### config.mk
export PLATFORM = ihp-sg13g2
export DESIGN_NAME = systolic_ctrl
export DESIGN_NICKNAME = d
export VERILOG_FILES = /design/src/rtl/systolic_ctrl.sv
export SDC_FILE = /design/constraint.sdc
export NUM_CORES = 1
export LEC_CHECK = 0
export ABC_AREA = 1
export ABC_CLOCK_PERIOD_IN_PS = 3250
export BUFFER_PORTS_ARGS = -buffer_cell sg13g2_buf_2
export CORE_MARGIN = 30
export CORE_UTILIZATION = 30
export CTS_CLUSTER_SIZE = 4
export DETAILED_ROUTE_END_ITERATION = 10
export GPL_TIMING_DRIVEN = 0
export PLACE_DENSITY = 0.44
export SYNTH_ARGS = -nofsm -noshare
export SYNTH_HDL_FRONTEND = slang
export SYNTH_SLANG_ARGS = --single-unit
### constraint.sdc
create_clock -name clk -period 3.25 [get_ports clk]
set_input_delay 0.975 -clock clk [delete_from_list [all_inputs] [get_ports clk]]
set_output_delay 0.975 -clock clk [all_outputs]
set_load 0.01 [all_outputs]
### src/rtl/systolic_ctrl.sv
// systolic_ctrl: sequencer for an N x N output-stationary MAC array.
// It clears the accumulators and then drives skewed feed enables and addresses
// so PE(i,j) sees operand pair t at FEED count i + j + t. It then steps a row
// selector over the finished accumulators and pulses done.
// Every output is a flop loaded from the next-state decode. No input reaches an
// output combinationally.
module systolic_ctrl #(
  parameter int N  = 4,
  parameter int AW = 8,
  localparam int RW = (N > 1) ? $clog2(N) : 1
) (
  input  logic            clk,
  input  logic            rst,
  input  logic            start,
  input  logic            abort,
  input  logic [AW-1:0]   k_len,
  output logic            clear,
  output logic [N-1:0]    feed_en,
  output logic [N*AW-1:0] feed_addr,
  output logic            rd_valid,
  output logic [RW-1:0]   rd_row,
  output logic            busy,
  output logic            done
);

  // FEED counter wide enough for k_len + 2N - 2 with headroom, so it never wraps
  localparam int CW = AW + $clog2(2 * N) + 1;

  typedef enum logic [2:0] {IDLE, CLEAR, FEED, READ, DONE} state_t;

  state_t          state, state_n;
  logic [CW-1:0]   f_q, f_n;
  logic [RW-1:0]   rd_q, rd_n;
  logic [AW-1:0]   k_q;
  logic            k_load;
  logic [CW-1:0]   k_ext;
  logic [CW-1:0]   f_end;
  logic [N-1:0]    en_n;
  logic [N*AW-1:0] addr_n;

  assign k_ext = {{(CW - AW){1'b0}}, k_q};
  assign f_end = k_ext + CW'(2 * N - 2);

  // Next-state and counter decode; abort cancels any active state, start only counts in IDLE
  always_comb begin
    state_n = state;
    f_n     = f_q;
    rd_n    = rd_q;
    k_load  = 1'b0;
    case (state)
      IDLE: begin
        if (start) begin
          state_n = CLEAR;
          k_load  = 1'b1;
        end
      end
      CLEAR: begin
        if (abort) begin
          state_n = IDLE;
        end else if (k_q == '0) begin
          state_n = READ;
          rd_n    = '0;
        end else begin
          state_n = FEED;
          f_n     = '0;
        end
      end
      FEED: begin
        if (abort) begin
          state_n = IDLE;
        end else if (f_q + CW'(1) == f_end) begin
          state_n = READ;
          rd_n    = '0;
        end else begin
          f_n = f_q + CW'(1);
        end
      end
      READ: begin
        if (abort) begin
          state_n = IDLE;
        end else if (rd_q == RW'(N - 1)) begin
          state_n = DONE;
        end else begin
          rd_n = rd_q + RW'(1);
        end
      end
      DONE: begin
        state_n = IDLE;
      end
      default: begin
        state_n = IDLE;
      end
    endcase
  end

  // Skew decode for the upcoming cycle: feed i is live for i <= f < i + k_len
  always_comb begin
    en_n   = '0;
    addr_n = '0;
    for (int i = 0; i < N; i++) begin
      if ((state_n == FEED) && (f_n >= CW'(i)) && (f_n < CW'(i) + k_ext)) begin
        en_n[i]              = 1'b1;
        addr_n[i*AW +: AW]   = AW'(f_n - CW'(i));
      end
    end
  end

  // Latch the inner-dimension length when a run is accepted
  always_ff @(posedge clk) begin
    if (k_load) begin
      k_q <= k_len;
    end
  end

  // State, counters and registered outputs
  always_ff @(posedge clk or posedge rst) begin
    if (rst) begin
      state     <= IDLE;
      f_q       <= '0;
      rd_q      <= '0;
      clear     <= 1'b0;
      feed_en   <= '0;
      feed_addr <= '0;
      rd_valid  <= 1'b0;
      rd_row    <= '0;
      busy      <= 1'b0;
      done      <= 1'b0;
    end else begin
      state     <= state_n;
      f_q       <= f_n;
      rd_q      <= rd_n;
      clear     <= (state_n == CLEAR);
      feed_en   <= en_n;
      feed_addr <= addr_n;
      rd_valid  <= (state_n == READ);
      rd_row    <= (state_n == READ) ? rd_n : '0;
      busy      <= (state_n == CLEAR) || (state_n == FEED) || (state_n == READ);
      done      <= (state_n == DONE);
    end
  end

endmodule

# After elaboration in Yosys (flattened, before gate mapping)
# Index checks and enable logic that the tools add are counted.
dict set report op_classes {
  add_sub_neg 9
  magnitude_cmp 7
  eq_ne 9
  n_mux 31
  n_reduce_logical 11
}
# op count
set ops {}
lappend ops {{2-to-1 mux 12 bit} 4}
lappend ops {{< comparator 12 x 9 -> 1 bit} 3}
lappend ops {{2-to-1 mux 8 bit} 4}
lappend ops {{greater-or-equal comparator 12 x 2 -> 1 bit, second input constant} 2}
lappend ops {{one-hot mux 12 bit (2 select lines)} 1}
lappend ops {{adder 2 x 8 -> 9 bit, first input constant} 2}
lappend ops {{2-to-1 mux 2 bit} 8}
lappend ops {{subtractor 8 x 2 -> 8 bit, second input constant} 2}
lappend ops {{2-to-1 mux 3 bit} 5}
lappend ops {{adder 12 x 1 -> 12 bit, second input constant} 1}
lappend ops {{equality test 12 x 9 -> 1 bit} 1}
lappend ops {{equality test 3 x 2 -> 1 bit, second input constant} 4}
lappend ops {{greater-or-equal comparator 12 x 1 -> 1 bit, second input constant} 1}
lappend ops {{< comparator 12 x 8 -> 1 bit} 1}
lappend ops {{one-hot mux 3 bit (4 select lines)} 1}
lappend ops {{adder 1 x 8 -> 9 bit, first input constant} 1}
lappend ops {{adder 8 x 3 -> 9 bit, second input constant} 1}
lappend ops {{logical NOT 8 bit} 1}
lappend ops {{subtractor 8 x 1 -> 8 bit, second input constant} 1}
lappend ops {{logical AND 1 bit} 7}
lappend ops {{2-to-1 mux 1 bit} 7}
lappend ops {{equality test 3 x 1 -> 1 bit, second input constant} 2}
lappend ops {{one-hot mux 2 bit (3 select lines)} 1}
lappend ops {{equality test 3 bit, second input constant} 1}
lappend ops {{4 further kinds} 5}
dict set report totals {
  reg_bits 67
  input_bits 12
  out_inout_bits 42
  elab_cells 78
}

# Logic depth before layout (Yosys ltp)
# Gate-level depths: netlist of run 1.
dict set report logic_depth {
  depth_word 9
  mapped_depth 32
  mapped_depth_nobuf 31
}

# Worst setup path after synthesis of run 1
# No wires, ideal clock.
dict set report synth_path {
  kind {input-to-reg}
  startpoint {input abort}
  endpoint {register feed_addr[10]}
  arrival_ps 2624
  slack_ps 502
  stages 19
  n_path_buf 1
  path_cell_list {buf_2 > inv_2 > and3_1 > inv_1 > nor2_1 > nand2_1 > nand2_1 > inv_1 > a22oi_1 > inv_1 > nor3_1 > nand4_1 > a21oi_1 > inv_1 > a21oi_1 > inv_1 > a21oi_1 > nand2_2 > nor2b_2}
}
dict set report synth_via {
  elab_chain_cells 6
}
# item line
set synth_rtl {}
lappend synth_rtl {{start, declared} 15} ;# input logic abort,
lappend synth_rtl {{2-to-1 mux 12 bit (on tied branches)} {69, 58}}
lappend synth_rtl {{one-hot mux 12 bit (2 select lines) (*)} 50} ;# case (state)
lappend synth_rtl {{named net f_n[9]} 32} ;# logic [CW-1:0] f_q, f_n;
lappend synth_rtl {{greater-or-equal comparator 12 x 1 -> 1 bit} 101} ;# if ((state_n == FEED) && (f_n >= CW'(i)) && (f_n < CW'(i) + k_ext)) begin
lappend synth_rtl {{logical AND 1 bit} 101}
lappend synth_rtl {{logical AND 1 bit (*)} 101}
lappend synth_rtl {{2-to-1 mux 8 bit (*)} 101}
lappend synth_rtl {{named net addr_n[10]} 39} ;# logic [N*AW-1:0] addr_n;
lappend synth_rtl {{end signal, assigned} 134} ;# feed_addr <= addr_n;
lappend synth_rtl {{end, declared} 19} ;# output logic [N*AW-1:0] feed_addr,
# Mark *: on every way through the listed nets, which the timed path passes. The rest lies on a longest branch.
# A chain may end at the register's enable or synchronous reset.

# Final worst setup path of run 1
dict set report layout_path {
  startpoint {register f_q[0]}
  endpoint {register feed_addr[5]}
}
dict set report layout_via {
  elab_chain_cells 8
}
# item line
set layout_rtl {}
lappend layout_rtl {{start, declared} 32}
lappend layout_rtl {{start signal, assigned} 130} ;# f_q <= f_n;
lappend layout_rtl {{adder 12 x 1 -> 12 bit (*)} {71, 75}}
lappend layout_rtl {{equality test 12 x 9 -> 1 bit} 71} ;# end else if (f_q + CW'(1) == f_end) begin
lappend layout_rtl {{2-to-1 mux 12 bit (*)} 71}
lappend layout_rtl {{2-to-1 mux 12 bit (*)} 69} ;# if (abort) begin
lappend layout_rtl {{one-hot mux 12 bit (2 select lines) (*)} 50}
lappend layout_rtl {{named net f_n[5]} 32}
lappend layout_rtl {{< comparator 12 x 8 -> 1 bit} 101}
lappend layout_rtl {{logical AND 1 bit} 101}
lappend layout_rtl {{2-to-1 mux 8 bit (*)} 101}
lappend layout_rtl {{named net addr_n[5]} 39}
# Marked as above.

==> results of run 1 <==
repair_timing:
action,4_1_cts,5_1_grt
pin swaps,2,5
gates cloned,0,0
endpoints found under the hold margin,0,0
setup buffers,4,9
setup endpoints to repair,33,34
resized for setup,4,11
final cells by class:
class / count / area share
multi-input cells: 368 / 0.389
flip-flops and latches: 66 / 0.351
repair buffers: 90 / 0.0856
clock buffers: 17 / 0.0813
inverters: 66 / 0.0457
plain buffers: 21 / 0.0327
clock inverters: 14 / 0.00827
tie cells: 8 / 0.00630
cells in the final DEF, fill, tap and decap left out, types with 11 or more instances in the layout:
master / instances
sg13g2_nand2_1: 79
sg13g2_nor2_1: 55
sg13g2_nor2_2: 11
sg13g2_inv_1: 64
sg13g2_nand2_2: 32
sg13g2_a21oi_1: 21
sg13g2_buf_1: 33
sg13g2_dfrbpq_1: 66
sg13g2_o21ai_1: 28
sg13g2_a22oi_1: 18
sg13g2_buf_2: 64
sg13g2_nor2b_2: 17
sg13g2_buf_16: 17
sg13g2_xnor2_1: 39
sg13g2_nand3_1: 21
cell families (layout without fill, tap and decap cells):
group / after synthesis / after routing / synth area share
xor gates and xnor gates: 41 / 41 / 0.0791
AOI/OAI and AO/OA: 72 / 72 / 0.0940
other: 1 / 8 / 0.000965
and+or+nand+nor: 255 / 255 / 0.300
DFF: 66 / 66 / 0.430
buffers and inverters: 87 / 208 / 0.0957
per-stage QoR:
step	cell area (µm²)	TNS (ns)	power (mW)	utilization
floorplan	7580	0	3.18	-
global placement	8050	-10.47	3.67	0.329
detailed placement	8230	-15.73	3.73	0.336
CTS	9110	0	4.84	0.372
global route	9220	0	5.16	0.377
finish	9220	0	4.82	0.377
critical path, stage by stage, from the launching register on:
cell and delay [ns]:
sg13g2_dfrbpq_1 0.21, sg13g2_buf_16 0.10, sg13g2_nand2_2 0.08, sg13g2_nor3_2 0.17, sg13g2_nand4_1 0.16, sg13g2_buf_4 0.12, sg13g2_nor3_2 0.12, sg13g2_nand3_1 0.15
sg13g2_nand2_2 0.08, sg13g2_nand2_2 0.05, sg13g2_nor2_2 0.09, sg13g2_nand2_2 0.11, sg13g2_nand2_2 0.09, sg13g2_buf_2 0.11, sg13g2_o21ai_1 0.06, sg13g2_a21oi_1 0.10
sg13g2_a21oi_2 0.07, sg13g2_inv_4 0.04, sg13g2_buf_8 0.07, sg13g2_buf_1 0.19, sg13g2_a22oi_1 0.10, sg13g2_nand2_1 0.07, sg13g2_a21oi_1 0.07, sg13g2_o21ai_1 0.10
sg13g2_buf_2 0.13, sg13g2_buf_4 0.14, sg13g2_nor2_1 0.05
metal layers:
| metal | wire [µm] | track usage |
|---|---|---|
| Metal4 | 261 | 0 |
| Metal3 | 8120 | 0.0843 |
| Metal5 | 0 | 0 |
| Metal2 | 8940 | 0.118 |
Yosys cell counts:
| library cell | count |
|---|---|
| sg13g2_tiehi | 1 |
| sg13g2_nand2_2 | 30 |
| sg13g2_inv_8 | 1 |
| sg13g2_nand2b_1 | 6 |
| sg13g2_buf_4 | 5 |
| sg13g2_nor2_1 | 56 |
| sg13g2_nand3_1 | 21 |
| sg13g2_nor3_1 | 10 |
| sg13g2_dfrbpq_1 | 66 |
| sg13g2_o21ai_1 | 28 |
| sg13g2_and3_1 | 3 |
| sg13g2_nor2b_1 | 8 |
| sg13g2_nand2_1 | 81 |
| sg13g2_buf_8 | 4 |
| sg13g2_a22oi_1 | 18 |
| sg13g2_xnor2_1 | 39 |
| sg13g2_buf_16 | 1 |
| sg13g2_inv_2 | 8 |
| sg13g2_nor4_1 | 1 |
| sg13g2_a21oi_2 | 2 |
| sg13g2_nor2b_2 | 17 |
| sg13g2_xor2_1 | 2 |
| sg13g2_a21oi_1 | 21 |
| sg13g2_a21o_1 | 3 |
| sg13g2_inv_1 | 51 |
| sg13g2_nor2_2 | 10 |
| sg13g2_nand4_1 | 7 |
| sg13g2_inv_4 | 6 |
| sg13g2_nor3_2 | 5 |
| sg13g2_buf_1 | 6 |
| sg13g2_buf_2 | 5 |
power by group through the flow:
| stage | Sequential, mW | Clock (mW) | Combinational (mW) |
|---|---|---|---|
| 2_1_floorplan | 1.55 | 0 | 1.64 |
| 3_3_place_gp | 1.54 | 0 | 2.13 |
| 3_5_place_dp | 1.54 | 0 | 2.19 |
| 4_1_cts | 1.53 | 1.10 | 2.21 |
| 5_1_grt | 1.54 | 1.14 | 2.48 |
| 6_report | 1.53 | 1.07 | 2.21 |
sequential cells by signal, summed over array words and instances (netlist names):
signal	count
feed_addr	32
f_q	12
k_q	8
feed_en	4
rd_q	2
rd_row	2
state	2
busy	1
clear	1
done	1
rd_valid	1
path summary, 6_finish.rpt:
kind / startpoint / end / slack (ns) / cells after the start
setup / recovery: f_q[0] / feed_addr[5] / 0.29 / 26
hold / removal: rd_q[0] / done / 0.33 / 1
hold reg to reg: rd_q[0] / done / 0.33 / 1
setup reg to reg: f_q[0] / feed_addr[5] / 0.29 / 26
max in group asynchronous: rst / feed_addr[24] / 1.17 / 7
min in group asynchronous: rst / f_q[7] / 1.06 / 3
==> flow_results.org, run 1 <==
** Clocking
- CTS Root Buffer Type :: sg13g2_buf_8
- Clock tree synthesis found a total of 66 sinks.
- Worst-path clk slew :: 0.03 ns
- TritonCTS built the clock tree.
- The longest clock path from root to sink contains 2 buffers.
- TritonCTS created 17 clock buffers.
- Number of hold-repair buffers added at the cts stage :: 0
- Deepest level of the CTS H-tree :: 4
- The later pin in the worst-skew pair is clocked with a latency of 0.30 ns.

** STA
- For the finished layout, the period the worst path requires is 2.96 ns.
- Final worst hold slack :: 0.330 ns
- Clock skew :: 0.00764 ns
- Rel. slew slack :: 0.855
- Number of setup violations in the final report :: 0
- Dividing the final minimum period by the clock period gives 0.911.
- Highest clock rate :: 338 MHz
- RSZ-0062 raised after global routing :: false
- The max-fanout violation count was 1.
- Once routing completed, OpenROAD measured the worst setup slack at 0.290 ns.
- For the pin with the worst max-slew slack, the measured transition is 0.363 ns.
- Hold Vio Cnt, Final :: 0
- Final max-slew violation count :: 0

** Routing
- Using the TritonRoute via totals, the vias-per-cell ratio works out to 5.53.
- The first routing iteration left 118 violations.
- WL/cell :: 26.6 µm
- For this run, the detailed router's first-pass iteration total came to 4.
- The routed design has 17.3 mm of wire.
- The count of nets left with antenna violations once routing finished came out at 0.
- After detailed routing, the number of remaining DRC violations is 0.
- The routed layout has 3,597 vias.

** Logic synthesis
- Post-synth cell types :: 31
- Yosys warnings :: 1
- Summing every instance area after synthesis gives 7520 µm².
- A synthesized cell averages 14.4 µm².
- Top cell type's share of synthesized area :: 0.430
- Flop and latch count out of synthesis :: 66
- Main area contributors after synthesis :: sg13g2_dfrbpq_1 (43%), sg13g2_nand2_1 (7.8%), sg13g2_xnor2_1 (7.5%), sg13g2_nor2_1 (5.4%), sg13g2_nand2_2 (4.3%)
- Of the synthesized area, sequential elements account for 0.430.
- The biggest area contributor in the post-synthesis netlist is sg13g2_dfrbpq_1.
- Gate Count Post-Synth :: 522

** Floorplanning
- Die Area :: 47,700 µm²
- For this design the top-level I/O count stands at 54.
- In this run the horizontal extent of the chip is 218 µm.
- Core Box Area :: 24,500 µm²
- Across the placement rows, the number of tap cells is 0.
- Effective utilization at floorplan :: 0.307
- Die Ht :: 218 µm
- After floorplanning, the core was divided into 41 placement rows.

** Global route
- Global routing finished with a remaining overflow of 0.
- Pin count of the biggest net entering global routing :: 17
- Number of global-route vias before repair :: 3,740
- Overall Global Routing Usage :: 0.0498
- The first global-routing pass estimated 26.4 mm of wire.
- The initial antenna violation count was 0.

** Layout
- Nets@finish :: 650
- 0 antenna diodes ended up in the layout.
- Compared with the post-synthesis result, the final layout area differs by 22.5%.
- Across the whole layout, storage elements account for 3230 µm².
- Post-route non-filler standard cell count :: 650
- In the final layout, the multi-input gates occupy 3590 µm².
- Fraction of final layout cells with drive strength greater than 1 :: 0.277
- Number of filler cells placed in the layout :: 1,604

** Power and ir drop
- Switching share of power :: 0.340
- Of the total power, the clock network draws 0.223.
- Lkg Pwr :: 1000 nW
- Share of power burned in registers :: 0.317
- Fraction of power consumed by combinational cells :: 0.460
- The analysis attributes to net switching a power of 1.64 mW.
- The internal power of the cells totals 3.18 mW.
- For this design the ratio of total power to cell area is 522 nW/µm².
- Worst ir drop on vdd :: 0.00741 V

** Placement
- Final weighted congestion of routability-driven global placement :: 0.491
- Cells after DPL :: 606
- Timing analysis after detailed placement gives a worst setup slack of -0.651 ns.
- Final HPWL from detailed placement :: 13.6 mm
- Port buffer count :: 52

** Critical path
- The worst setup path is captured at a flip-flop.
- Data on the critical path arrives at its endpoint at 3.13 ns.
- Category of the worst setup path launch point :: flip-flop
- STA puts the critical path data required time at 3.42 ns.
- CP max FO :: 8
- Kind of critical path :: reg -> reg

** Run status
- Result of the run :: finished, violations left
- The final reports fail on fanout limit.

** Hold path
- The min-delay analysis places its worst path in the category reg -> reg.

** Flow run
- Number of maximum-capacitance constraint violations :: 0
Note: power is estimated with default switching activity, not from simulation.
==> inputs of run 2 (changes only) <==
Settings changed: CORE_MARGIN 30 to 22.
==> run 2 against run 1 <==
The flow still finishes with violations (fanout limit). Final area down 0.24%. Largest cell class unchanged. Critical endpoint is now feed_addr[11]. Clock-buffer cell count unchanged. Critical path depth up 1. First-iteration DRC count up 9.3%. Non-clock buffer count down 2. Register-to-register slack worse by 0.03 ns. Clock power about the same. Highest routed layer unchanged. Clock skew up 0.0044 ns. Sequential share of layout area up 0.083 points. Fmax down 1.1%. Cell count down 0.31%. Total power down 0.24%.
==> flow_results.org, run 2 (same netlist as run 1, synthesis figures left out) <==
** Routing
- The total iterations of the first detailed-routing run came to 4 (unchanged).
- The via-per-instance ratio was 5.57 (+0.59%).
- Total vias in the final route :: 3,607 (+0.28%)
- The final wirelength was 17.0 mm (-1.7%).
- The final routed DRC violation total is 0 (unchanged).
- The number of nets with antenna violations after detailed routing is 0 (unchanged).
- Number of design-rule violations left by the first detailed-router iteration :: 129 (+9.3%)
- WL/cell :: 26.3 µm (-1.4%)

** Layout
- The fraction of layout cells with a size suffix above 1 is 0.276 (-0.000689).
- Counting flops per register, the top entry is feed_addr.
- Relative to the synthesized area, the layout overhead comes to 22.2%.
- The final instance area came to 9200 µm² (-0.24%).
- The number of flip-flops in the largest register was 32 (unchanged).
- Largest registers :: feed_addr: 32 flops, f_q: 12 flops, k_q: 8 flops
- Most common cell after layout, fill and taps aside :: sg13g2_nand2_1
- The antenna cell count is 0 (unchanged).
- Commonest cells after routing, fill and taps aside :: sg13g2_nand2_1 (79), sg13g2_dfrbpq_1 (66), sg13g2_inv_1 (64), sg13g2_buf_2 (64), sg13g2_nor2_1 (55)
- Nets@finish :: 648 (-0.31%)

** Power and ir drop
- The worst IR drop on VDD was 0.0121 V (+64%).
- Lkg Pwr :: 996 nW (-0.68%)
- Pwr dens :: 522 nW/µm² (about the same)

** STA
- Max-fanout violation count :: 1 (unchanged)
- Fin crit share :: 0.921 (+0.0102)
- The final clock skew came to 0.0121 ns (+0.00442 ns).
- The worst slew slack as a fraction of its limit came to 0.862 (+0.00708).
- The final number of setup-violating endpoints is 0 (unchanged).
- Tightest Pin Transition :: 0.346 ns (-0.0177 ns)
- The final total negative setup slack came to 0 ns (unchanged).
- The peak clock frequency supported by timing was 334 MHz (-1.1%).
- The minimum clock period was 2.99 ns (+0.0332 ns).
- Final max-slew violation count :: 0 (unchanged)
- Hold Vio Cnt, Final :: 0 (unchanged)

** Clocking
- The total CTS buffers is 17 (unchanged).
- The number of buffers between clock root and the deepest sink came to 2 (unchanged).
- Count of clock tree sinks :: 66 (unchanged)
- TritonCTS built the clock tree.
- The clock transition at the register clock pins on the worst setup and hold paths after CTS came to 0.03 ns (about the same).
- The number of hold buffers added after cts is 0 (unchanged).
- The clock latency on the worst-skew pair came to 0.30 ns (about the same).
- Deepest level of the CTS H-tree :: 4 (unchanged)
- CTS placed an instance of sg13g2_buf_8 at the clock tree root.

** Critical path
- The highest net fanout along the worst path came to 8 (unchanged).
- By startpoint and endpoint, the worst setup path is classified as reg -> reg.
- Data required time at the worst endpoint :: 3.43 ns (about the same)
- Data arrival at the endpoint of the critical path :: 3.17 ns (+0.04 ns)
- Critical path endpoint category :: flip-flop
- Category of the worst setup path launch point :: flip-flop

** Run status
- Result of the run :: finished, violations left
- The checks that failed: fanout limit.

** Floorplanning
- Row count :: 41 (unchanged)
- Horizontal die dimension :: 202 µm (-7.3%)
- Number of tap cells inserted :: 0 (unchanged)
- The number of primary I/O pins came to 54 (unchanged).
- The overall die area came to 41,000 µm² (-14%).
- The die height was 202 µm (-7.3%).
- Effective utilization at floorplan :: 0.307 (unchanged)
- Core Box Area :: 24,500 µm² (unchanged)

** Global route
- The fraction of Metal3 tracks used by global routing came to 0.0937 (+0.00944).
- Pin count of the biggest net entering global routing :: 17 (unchanged)
- The total congestion overflow was 0 (unchanged).
- The number of global-route vias before repair is 3,696 (-1.2%).
- The global routing stage identified its most utilized layer as Metal2.
- Number of antenna violations at the first check in global routing :: 0 (unchanged)
- Metal4 global-route usage :: 0.000643 (+0.000643)
- The fraction of Metal2 tracks used by global routing is 0.137 (+0.0185).
- Global-route wire length before repair :: 25.9 mm (-1.9%)
- The all-layer global routing usage was 0.0566 (+0.00683).

** Flow run
- Number of maximum-capacitance constraint violations :: 0 (unchanged)

** Placement
- The number of I/O port buffers came to 52 (unchanged).
- The detailed placement HPWL is 13.4 mm (-1.7%).
- The cell area after placement came to 8230 µm² (unchanged).
- Final weighted congestion of routability-driven global placement :: 0.507 (+3.2%)

** Hold path
- Tightest Hold Check Type :: reg -> reg
## run 2: worst max-delay path, stage by stage, from the launching register on
cell             delay [ns]
sg13g2_dfrbpq_1        0.22
sg13g2_buf_16          0.10
sg13g2_nand2_2         0.10
sg13g2_nor3_2          0.19
sg13g2_nand4_1         0.15
sg13g2_buf_4           0.12
sg13g2_nor3_2          0.12
sg13g2_nand3_1         0.15
sg13g2_nand2_2         0.08
sg13g2_nand2_2         0.05
sg13g2_nor2_2          0.09
sg13g2_nand2_2         0.10
sg13g2_nand2_2         0.11
sg13g2_inv_4           0.07
sg13g2_a21oi_1         0.08
sg13g2_o21ai_1         0.06
sg13g2_o21ai_1         0.04
sg13g2_buf_2           0.14
sg13g2_inv_2           0.05
sg13g2_buf_4           0.08
sg13g2_buf_1           0.18
sg13g2_a22oi_1         0.13
sg13g2_nand2_2         0.07
sg13g2_nand2_2         0.03
sg13g2_nand2_2         0.06
sg13g2_nand2_2         0.06
sg13g2_buf_2           0.18
sg13g2_nor2b_2         0.05
## run 2: report_power, final
| group | switching [mW] | internal (mW) |
|---|---|---|
| registers | 0.0822 | 1.45 |
| clock network | 0.320 | 0.748 |
| logic | 1.23 | 0.976 |
| total | 1.63 | 3.17 |
## run 2: final timing paths
check,end,from,slack (ns),cells after the start
worst min register to register,done,rd_q[1],0.33,1
worst max register to register,feed_addr[11],f_q[0],0.26,27
worst min-delay path,done,rd_q[1],0.33,1
min in group asynchronous,f_q[7],rst,1.05,3
max in group asynchronous,feed_addr[16],rst,1.21,7
worst max-delay path,feed_addr[11],f_q[0],0.26,27
## run 2: area by class of cell
type	count	area (µm²)
timing repair buffer	88	767
sequential	66	3230
multi-input combinational	368	3590
buffer	21	301
fill	1648	15300
inverter	66	421
clock inverter	14	76.2
tie	8	58.1
clock buffer	17	749
## run 2: per-layer routing
metal   wire [µm]  vias to the layer above
Metal5          0                        -
Metal2       8880                     1624
Metal3       7930                       39
Metal4        219                        0
Metal1          -                     1944
## run 2: stage by stage
stage / hold slack, ns / total power [mW] / util / cells / setup slack (ns)
after floorplan: 0.299 / 3.18 / - / 529 / 0.502
after global placement: 0.329 / 3.67 / 0.329 / 581 / -0.444
after detailed placement: 0.329 / 3.73 / 0.336 / 606 / -0.622
after CTS: 0.338 / 4.84 / 0.372 / 640 / 0.0589
after global routing: 0.358 / 5.13 / 0.376 / 648 / -0.0244
final: 0.331 / 4.80 / 0.376 / 648 / 0.257
## run 2: repair_timing
item	CTS	global route
setup buffers	3	8
gates resized for setup	5	9
setup endpoints to repair	33	33
pin swaps	2	4
hold endpoints to repair	0	0
==> inputs of run 3 (changes only) <==
Settings changed: PLACE_DENSITY 0.44 to default, PLACE_DENSITY_LB_ADDON from default to 0.25.
==> run 3 against run 2 <==
Combinational power about the same. Critical path type is now in -> reg. Critical endpoint is now feed_addr[6]. Clock skew increased by 0.0032 ns. Via count increased by 0.14%. The flow still finishes with violations (fanout limit).
==> flow_results.org, run 3 (same netlist as run 1, synthesis figures left out) <==
** Run status
- Result of the run :: finished, violations left
- The checks that failed: fanout limit.

** Layout
- In the final layout, the registers with the most flip-flops are feed_addr: 32 flops, f_q: 12 flops, k_q: 8 flops.
- The final net count was 648 (unchanged).
- The antenna cell count came to 0 (unchanged).
- Number of flip-flops in the largest register :: 32 (unchanged)
- The library cell used most frequently in the layout, excluding fill and tap cells, is sg13g2_nand2_1.
- Ranked by flip-flop count, first place goes to feed_addr.
- Area added between synthesis and finish :: 22.1% (about the same)
- Commonest cells after routing, fill and taps aside :: sg13g2_nand2_1 (80), sg13g2_dfrbpq_1 (66), sg13g2_buf_2 (65), sg13g2_inv_1 (64), sg13g2_nor2_1 (55)
- The number of standard cells in the layout, taps in and fillers out is 648 (unchanged).
- The fraction of layout cells with a size suffix above 1 was 0.275 (-0.00154).
- The final cell utilization of the core came to 0.375 (about the same).

** STA
- The total count of max-transition violations in the final report was 0 (unchanged).
- Fin crit share :: 0.928 (+0.00715)
- Rel. slew slack :: 0.843 (-0.0193)
- The slew at the pin closest to its max-slew limit was 0.394 ns (+0.0485 ns).
- The worst setup slack after layout is 0.234 ns (-0.0232 ns).
- Final worst hold slack :: 0.337 ns (+0.00622 ns)
- The max-fanout violation count came to 1 (unchanged).
- Clock skew :: 0.0153 ns (+0.00324 ns)
- The minimum clock period came to 3.02 ns (+0.0232 ns).
- The final-report hold violation count was 0 (unchanged).
- The final number of setup-violating endpoints was 0 (unchanged).
- Highest clock rate :: 332 MHz (-0.77%)

** Global route
- Overall Global Routing Usage :: 0.0541 (-0.00249)
- Number of antenna violations at the first check in global routing :: 0 (unchanged)
- Global-route wire length before repair :: 25.4 mm (-2.0%)
- The number of global-route vias before repair came to 3,791 (+2.6%).
- The pin count of the biggest net entering global routing was 17 (unchanged).
- The total congestion overflow was 0 (unchanged).

** Floorplanning
- Core Box Area :: 24,500 µm² (unchanged)
- The number of primary I/O pins came to 54 (unchanged).
- The overall die width was 202 µm (unchanged).
- The number of placement rows was 41 (unchanged).
- The initial standard-cell utilization of the core is 0.307 (unchanged).
- Die Area :: 41,000 µm² (unchanged)
- Die Ht :: 202 µm (unchanged)
- The number of tap cells added at floorplan was 0 (unchanged).

** Power and ir drop
- The worst IR drop on VDD was 0.0254 V (+110%).
- The proportion of power drawn by combinational gates was 0.457 (-0.002).
- The switching power of the nets came to 1.61 mW (-1.5%).
- Lkg Pwr :: 1010 nW (+1.1%)
- Int Power :: 3.17 mW (about the same)
- The total chip power was 4.78 mW (-0.53%).
- Switching share of power :: 0.336 (-0.00334)
- The power share of the sequential group came to 0.321 (+0.003).
- Pwr dens :: 520 nW/µm² (-0.43%)
- The part of the power in the clock network is 0.222 (about the same).

** Placement
- Final HPWL from detailed placement :: 12.8 mm (-4.3%)
- The number of I/O port buffers is 52 (unchanged).
- Cells after DPL :: 605 (-0.17%)
- The post-placement setup slack is -0.488 ns (+0.134 ns).
- Final weighted congestion of routability-driven global placement :: 0.513 (+1.2%)

** Hold path
- The startpoint identified for the worst hold timing path is rd_q[1].
- The worst hold path belongs to the class reg -> reg.

** Routing
- The number of nets with antenna violations after detailed routing came to 0 (unchanged).
- WL/cell :: 25.0 µm (-5.1%)
- WL Metal3 :: 7.26 mm (-8.4%)
- The total via count in the routed design was 3,612 (+0.14%).
- Wl on Metal2 :: 8.52 mm (-4.0%)
- Detailed-route vias per instance :: 5.57 (+0.14%)
- Initial DRT Pass Iterations :: 4 (unchanged)
- The final wirelength is 16.2 mm (-5.1%).
- Number of design-rule violations left by the first detailed-router iteration :: 148 (+15%)
- DRC violation count after routing :: 0 (unchanged)
- The routed length on Metal4 came to 383 µm (+75%).

** Critical path
- The critical path in this run is classified as in -> reg.
- Worst setup startpoint :: abort
- Critical path endpoint category :: flip-flop
- CP max FO :: 8 (unchanged)
- The critical path arrival is 3.18 ns (about the same).
- Data required time at the worst endpoint :: 3.42 ns (about the same)
- Worst flop-to-flop path startpoint :: f_q[0]
- STA classifies the critical path startpoint as an input port.

** Clocking
- TritonCTS built the clock tree.
- The number of H-tree levels is 4 (unchanged).
- The clock latency on the worst-skew pair was 0.30 ns (about the same).
- CTS Root Buffer Type :: sg13g2_buf_8
- Largest buffer count on any clock path :: 2 (unchanged)
- The number of clock sinks was 66 (unchanged).
- The total CTS buffers is 17 (unchanged).
- The clock transition at the register clock pins on the worst setup and hold paths after CTS is 0.03 ns (about the same).

** Flow run
- Number of maximum-capacitance constraint violations :: 0 (unchanged)
run 3: changes by cell type in the layout (fill, tap and decap cells not counted):
cell | previous run | this run
sg13g2_nand2_2 | 32 | 31
sg13g2_buf_2 | 64 | 65
sg13g2_nand2_1 | 79 | 80
sg13g2_buf_4 | 8 | 7
run 3: path summary, 6_finish.rpt:
| kind | end | slack [ns] | cells past startpoint |
|---|---|---|---|
| max in group asynchronous | state[0] | 1.48 | 5 |
| min in group asynchronous | feed_addr[15] | 1.14 | 3 |
| worst max register to register | feed_addr[6] | 0.33 | 27 |
| worst min-delay path | done | 0.34 | 1 |
| worst min register to register | done | 0.34 | 1 |
| worst max-delay path | feed_addr[6] | 0.23 | 24 |
run 3: through the flow:
step / setup TNS (ns) / cell area [µm²]
2_1_floorplan: 0 / 7580
3_3_place_gp: -3.32 / 8050
3_5_place_dp: -11.34 / 8220
4_1_cts: 0 / 9080
5_1_grt: -0.000602 / 9190
6_report: 0 / 9190
run 3: area by class of cell:
class | count | area, µm²
repair buffers | 88 | 762
clock buffers | 17 | 749
fillers | 1591 | 15300
flip-flops and latches | 66 | 3230
clock inverters | 14 | 76.2
multi-input cells | 368 | 3590
inverters | 66 | 421
plain buffers | 21 | 301
tie cells | 8 | 58.1
run 3: worst max-delay path: stages:
cell and delay (ns):
sg13g2_buf_2 0.09, sg13g2_inv_2 0.04, sg13g2_buf_2 0.13, sg13g2_and3_1 0.13, sg13g2_inv_1 0.04, sg13g2_nor2_1 0.11, sg13g2_nand2_1 0.13, sg13g2_nand2_1 0.15
sg13g2_inv_2 0.12, sg13g2_nand2_1 0.06, sg13g2_nand2_1 0.06, sg13g2_nand2_1 0.06, sg13g2_buf_8 0.08, sg13g2_buf_2 0.13, sg13g2_inv_4 0.08, sg13g2_o21ai_1 0.10
sg13g2_nor2_1 0.06, sg13g2_o21ai_1 0.12, sg13g2_nand2_1 0.09, sg13g2_a21oi_1 0.08, sg13g2_o21ai_1 0.07, sg13g2_buf_2 0.11, sg13g2_buf_4 0.11, sg13g2_nor2_1 0.06
run 3: what timing repair did:
item / in CTS / in global routing
gates cloned: 0 / 0
resized for setup: 3 / 11
hold buffers: 0 / 0
pin swaps: 1 / 3
endpoints found under the setup margin: 20 / 34
setup buffers: 2 / 10
run 3: power by group through the flow:
stage	registers (mW)	clock network [mW]	logic (mW)
6_report	1.53	1.06	2.18
5_1_grt	1.55	1.11	2.43
4_1_cts	1.53	1.08	2.18
3_5_place_dp	1.54	0	2.16
3_3_place_gp	1.54	0	2.10
2_1_floorplan	1.55	0	1.64
run 3: routing by layer:
layer / vias up / share of wire / GRT usage
Metal5: - / 0 / 0
Metal4: 0 / 0.024 / 0
Metal3: 64 / 0.45 / 0.0884
Metal2: 1610 / 0.53 / 0.133
Metal1: 1938 / - / -
